File: src/rtl/fir_pkg.sv
// fir_pkg: shared widths, FSM state encoding and divide length for the FIR receive path.
package fir_pkg;
  localparam int XW = 16;
  localparam int HW = 16;
  localparam int YW = 32;
  localparam int DIV_CYC = YW;
  typedef enum logic [1:0] {IDLE = 2'd0, SUB = 2'd1, DIV = 2'd2, DONE = 2'd3} state_t;
endpackage

File: src/rtl/fir_seq_div.sv
// fir_seq_div: signed restoring divider, one quotient bit per cycle, truncating toward zero.
module fir_seq_div #(
  parameter int NW = 32,
  parameter int DW = 16
) (
  input  logic                 CLK,
  input  logic                 rst,
  input  logic                 start,
  input  logic signed [NW-1:0] num,
  input  logic signed [DW-1:0] den,
  output logic                 busy,
  output logic                 done,
  output logic signed [NW-1:0] quo,
  output logic signed [DW-1:0] rem
);
  localparam int CW = $clog2(NW);
  logic [NW-1:0] a_q, a_d;
  logic [DW-1:0] r_q, r_d, d_q, d_d, rn;
  logic [CW-1:0] cnt_q, cnt_d;
  logic busy_q, busy_d, done_q, done_d, qneg_q, qneg_d, rneg_q, rneg_d;
  logic [DW:0] rs;
  logic ge, last;
  always_comb begin
    rs = {r_q, a_q[NW-1]};
    ge = rs >= {1'b0, d_q};
    rn = ge ? DW'(rs - {1'b0, d_q}) : rs[DW-1:0];
    last = busy_q && cnt_q == CW'(NW - 1);
    a_d = start ? (num[NW-1] ? -num : num) : busy_q ? {a_q[NW-2:0], ge} : a_q;
    r_d = start ? '0 : busy_q ? rn : r_q;
    d_d = start ? (den[DW-1] ? -den : den) : d_q;
    cnt_d = start ? '0 : busy_q ? cnt_q + 1'b1 : cnt_q;
    busy_d = start | (busy_q & ~last);
    done_d = ~start & (done_q | last);
    qneg_d = start ? num[NW-1] ^ den[DW-1] : qneg_q;
    rneg_d = start ? num[NW-1] : rneg_q;
  end
  always_ff @(posedge CLK or negedge rst) begin
    if (!rst) begin
      a_q <= '0;
      r_q <= '0;
      d_q <= '0;
      cnt_q <= '0;
      busy_q <= 1'b0;
      done_q <= 1'b0;
      qneg_q <= 1'b0;
      rneg_q <= 1'b0;
    end else begin
      a_q <= a_d;
      r_q <= r_d;
      d_q <= d_d;
      cnt_q <= cnt_d;
      busy_q <= busy_d;
      done_q <= done_d;
      qneg_q <= qneg_d;
      rneg_q <= rneg_d;
    end
  end
  assign busy = busy_q;
  assign done = done_q;
  assign quo = qneg_q ? -a_q : a_q;
  assign rem = rneg_q ? -r_q : r_q;
endmodule

File: src/rtl/fir3_inverse.sv
// fir3_inverse: recovers x[n] = (y[n] - h1*x[n-1] - h2*x[n-2]) / h0 from a 3-tap FIR output.
module fir3_inverse
  import fir_pkg::*;
(
  input  logic                 CLK,
  input  logic                 rst,
  input  logic                 in_valid,
  output logic                 in_ready,
  input  logic signed [YW-1:0] y_in,
  input  logic signed [HW-1:0] h0,
  input  logic signed [HW-1:0] h1,
  input  logic signed [HW-1:0] h2,
  input  logic                 hist_clr,
  output logic                 out_valid,
  input  logic                 out_ready,
  output logic signed [XW-1:0] x_out,
  output logic                 out_inexact,
  output logic                 out_ovf,
  output logic                 out_err
);
  state_t state_q, state_d;
  logic signed [YW-1:0] y_q, y_d, r, quo;
  logic signed [HW-1:0] h0_q, h0_d, h1_q, h1_d, h2_q, h2_d, div_rem;
  logic signed [XW-1:0] x1_q, x1_d, x2_q, x2_d, x_q, x_d, q_lo;
  logic signed [HW+XW-1:0] p1, p2;
  logic inexact_q, inexact_d, ovf_q, ovf_d, err_q, err_d;
  logic in_ready_q, in_ready_d, out_valid_q, out_valid_d;
  logic h0_zero, accept, clr, hs, div_start, div_exit, div_busy, div_done;
  always_comb begin
    p1 = h1_q * x1_q;
    p2 = h2_q * x2_q;
    r = y_q - YW'(p1) - YW'(p2);
    h0_zero = h0_q == '0;
    q_lo = quo[XW-1:0];
    accept = state_q == IDLE && in_valid;
    clr = state_q == IDLE && hist_clr;
    hs = state_q == DONE && out_ready;
    div_start = state_q == SUB && !h0_zero && !div_busy;
    // a zero divisor skips the divider but still spends one cycle in DIV
    div_exit = state_q == DIV && (h0_zero || div_done);
    state_d = accept ? SUB : state_q == SUB ? DIV : div_exit ? DONE : hs ? IDLE : state_q;
    y_d = accept ? y_in : y_q;
    h0_d = accept ? h0 : h0_q;
    h1_d = accept ? h1 : h1_q;
    h2_d = accept ? h2 : h2_q;
    x1_d = clr ? '0 : hs ? x_q : x1_q;
    x2_d = clr ? '0 : hs ? x1_q : x2_q;
    x_d = div_exit ? (h0_zero ? '0 : q_lo) : x_q;
    inexact_d = div_exit ? !h0_zero && div_rem != '0 : inexact_q;
    ovf_d = div_exit ? !h0_zero && quo != YW'(q_lo) : ovf_q;
    err_d = div_exit ? h0_zero : err_q;
    in_ready_d = state_d == IDLE;
    out_valid_d = state_d == DONE;
  end
  always_ff @(posedge CLK or negedge rst) begin
    if (!rst) begin
      state_q <= IDLE;
      y_q <= '0;
      h0_q <= '0;
      h1_q <= '0;
      h2_q <= '0;
      x1_q <= '0;
      x2_q <= '0;
      x_q <= '0;
      inexact_q <= 1'b0;
      ovf_q <= 1'b0;
      err_q <= 1'b0;
      in_ready_q <= 1'b0;
      out_valid_q <= 1'b0;
    end else begin
      state_q <= state_d;
      y_q <= y_d;
      h0_q <= h0_d;
      h1_q <= h1_d;
      h2_q <= h2_d;
      x1_q <= x1_d;
      x2_q <= x2_d;
      x_q <= x_d;
      inexact_q <= inexact_d;
      ovf_q <= ovf_d;
      err_q <= err_d;
      in_ready_q <= in_ready_d;
      out_valid_q <= out_valid_d;
    end
  end
  fir_seq_div #(.NW(YW), .DW(HW)) u_div (
    .CLK(CLK), .rst(rst), .start(div_start), .num(r), .den(h0_q),
    .busy(div_busy), .done(div_done), .quo(quo), .rem(div_rem)
  );
  assign in_ready = in_ready_q;
  assign out_valid = out_valid_q;
  assign x_out = x_q;
  assign out_inexact = inexact_q;
  assign out_ovf = ovf_q;
  assign out_err = err_q;
endmodule

File: config.mk
export PLATFORM = ihp-sg13g2
export DESIGN_NAME = fir3_inverse
export DESIGN_NICKNAME = d
export VERILOG_FILES = /design/src/rtl/fir_pkg.sv /design/src/rtl/fir_seq_div.sv /design/src/rtl/fir3_inverse.sv
export SDC_FILE = /design/constraint.sdc
export NUM_CORES = 2
export LEC_CHECK = 0
export BUFFER_PORTS_ARGS = -buffer_cell sg13g2_buf_4
export CAP_MARGIN = 5
export CORE_ASPECT_RATIO = 1.5
export CORE_UTILIZATION = 45
export CTS_CLUSTER_DIAMETER = 150
export CTS_CLUSTER_SIZE = 8
export DETAILED_ROUTE_END_ITERATION = 16
export HOLD_SLACK_MARGIN = 0.08
export PLACE_DENSITY = 0.61
export SLEW_MARGIN = 5
export SYNTH_ARGS = -nofsm -noshare
export SYNTH_HDL_FRONTEND = slang
export SYNTH_SLANG_ARGS = --single-unit
File: constraint.sdc
create_clock -name CLK -period 15.1 [get_ports CLK]
set_clock_uncertainty 0.2 [all_clocks]
set_input_delay 0.755 -clock CLK [delete_from_list [all_inputs] [get_ports CLK]]
set_output_delay 0.755 -clock CLK [all_outputs]
set_load 0.1 [all_outputs]
==> summary.txt <==
Floorplanning
  – IO Pins: 106
  – Initial Util: 45.5%
  – Placement Rows: 133
  – Die Span Y: 542 um
  – Tap Count: 0
  – DIE AREA: 202000 um2
  – Core Region: 170000 um2
  – Die width: 373 um

Synth
  – Synth Instances: 6746
  – Largest cells by area after synthesis: xnor2_1 17%, dfrbpq_1 13%, nand2_1 9.4%
  – Flops & latches, synth: 207
  – Synth Cell Area: 77300 um2
  – Synth top area share: 16.6%
  – Register area share after synthesis: 13.1%
  – Area leader, netlist: xnor2_1
  – Synth warn: 1
  – Syn avg cell area: 11.5 um2
  – Post-synth net total: 6831
  – Unique masters post-synth: 39

STA
  – Min cycle time layout: 7.85 ns
  – Final worst slack: 7.25 ns
  – Endpoints failing setup: 0
  – Final hold violations: 0
  – Max-fanout violation count: 0
  – Slew Limit Fails: 0
  – Slew @ Worst Pin: 0.591 ns
  – Setup repair after global routing missed its margin: false
  – Relative slew slack: 76.4%
  – Fin crit share: 52.0%
  – Setup TNS: 0 ns
  – Max Freq: 127 MHz

Route
  – DRC viols: 0
  – Metal3 wire length: 66900 um
  – Starting DRT DRC Count: 3647
  – ANT nets after route: 0
  – Wirelength, routed: 190000 um
  – Wl on Metal2: 104000 um
  – Drt wl/cell: 28.8 um
  – DR WL Metal4: 18600 um
  – TritonRoute pass-1 iters: 6
  – DR vias: 44600
  – Vias per inst: 6.76

Finish
  – Layout fillers: 11000
  – Register Area: 10100 um2
  – Most common cell after layout, fill and taps aside: nand2_1
  – Commonest cells after routing, fill and taps aside: 1000 x nand2_1, 883 x xnor2_1, 661 x o21ai_1
  – Multi-input logic area: 58500 um2
  – Fraction of layout cells with a size suffix above 1: 2.53%
  – Design Area, Final: 76100 um2
  – Area Growth Syn to Fin: -1.44%
  – Diodes inserted: 0
  – Final #Nets: 6678

Worst setup path
  – Kind of end point of the critical path: flip-flop
  – Crit path largest cell delay: 0.48 ns
  – Max stage delay cell, worst path: a221oi_1
  – Top cell by count, worst path: buf_1
  – CP Max Fanout: 8
  – Worst EP arrival: 7.80 ns
  – WS Path Type: flip-flop to flip-flop
  – CP required: 15.05 ns
  – Startpoint types: flip-flop

Global route
  – Initial antenna violation count: 1
  – All-layer global routing usage: 11.7%
  – Vias in the first global route: 39100
  – Largest net degree at the start of global routing: 9
  – Grt total ovfl: 0
  – First-pass GRT wire length: 282000 um

CTS
  – Post-CTS setup buffer count: 0
  – Worst-case clock buffer depth: 3
  – Clock Tree Root: buf_16
  – Latest clock arrival within the worst-skew pair: 0.29 ns
  – H-Tree Depth: 2
  – Hold_buf cts: 0
  – CTS tree: built
  – Total CTS buffers: 32
  – Clk slew on worst S/H paths: 0.03 ns
  – Clk sinks: 207
  – Post_cts resized: 0

Placed design
  – Post-DP Area: 74600 um2
  – HPWL Detailed: 162000 um
  – Port bufs: 105
  – Place WS: 7.41 ns
  – Routability Congestion: 0.508

Run
  – Max-Cap Viols: 0

Status
  – Outcome: finished, final reports clean

Min path
  – Worst min path class: flip-flop to flip-flop
-- per-stage QoR --
step / hold slack, ns / utilization [%] / std cells
floorplan: 0.0716 / - / 6746
global placement: 0.0846 / 43.9 / 6559
detailed placement: 0.0877 / 43.9 / 6559
CTS: 0.0961 / 44.8 / 6595
global route: 0.110 / 44.8 / 6595
finish: 0.0996 / 44.8 / 6595
-- cells in the mapped netlist --
cell type  instances
a21oi_1          453
or4_1             14
nor4_1            36
inv_1            188
nand3_1          164
nand2_1         1000
and3_1            39
and2_1           160
buf_4             82
a21oi_2            8
and3_2             1
nor3_1           117
inv_2              3
o21ai_1          661
nand2b_1         177
buf_1            464
buf_2            128
a21o_2             1
nor4_2             4
a221oi_1          64
a21o_1           193
nor2b_1          114
nor3_2             2
dfrbpq_1         207
buf_16             1
or3_1             41
xor2_1           367
mux2_1           146
nand3b_1          19
nor2_1           498
and4_1            26
nand4_1          114
buf_8             75
nand2_2            4
or2_1            121
xnor2_1          883
nand2b_2           1
a22oi_1          167
nor2_2             3
-- registers in the layout (all words and copies together), names as in the netlist --
name / cells
h0_q: 16
h1_q: 16
h2_q: 16
in_ready: 1
out_err: 1
out_inexact: 1
out_ovf: 1
out_valid: 1
state_q: 2
u_div.a_q: 32
u_div.busy: 1
u_div.cnt_q: 5
u_div.d_q: 16
u_div.done: 1
u_div.qneg_q: 1
u_div.r_q: 16
x1_q: 16
x2_q: 16
x_out: 16
y_q: 32
-- worst max-delay path, delay by kind of cell, from the launching register on --
family,cells,cell delay (ns)
AND/OR/NAND/NOR,8,1.12
AO/OA/AOI/OAI,18,3.12
buffers and inverters,7,1.36
flip-flops,1,0.25
XOR/XNOR,8,1.65
-- worst paths after layout --
check | startpoint | to | slack (ns) | cells past startpoint
min in group asynchronous | rst | u_div.r_q[5] | 0.76 | 2
max reg2reg | h1_q[2] | u_div.a_q[8] | 7.25 | 41
max in group asynchronous | rst | h2_q[10] | 12.89 | 6
max | h1_q[2] | u_div.a_q[8] | 7.25 | 41
min reg2reg | out_err | out_err | 0.1 | 2
min | out_err | out_err | 0.1 | 2
-- layout make-up --
type | count | share of cell area, %
clock buffers | 35 | 2.06
clock inverters | 1 | 0.00715
inverters | 191 | 1.37
multi-input cells | 5598 | 76.9
flip-flops and latches | 207 | 13.3
repair buffers | 563 | 6.37
-- cell families (layout without fill, tap and decap cells) --
group	Yosys count	in the layout	synth area share [%]
simple gates	2655	2655	28.9
compound gates	1547	1547	20.0
xor+xnor	1250	1250	23.5
buf+inv	941	790	11.1
flops	207	207	13.1
mux	146	146	3.43
-- layer usage --
metal	vias up	global-route usage, %	part of all wire, %
Metal3	1948	14.7	35
Metal1	22100	-	-
Metal4	20	1.36	9.8
Metal2	20500	32.6	55
Metal5	-	0	0.079
Power is left out: the tool's default activity adds up to more than one toggle a clock period on the data nets, which glitch-free logic cannot reach.
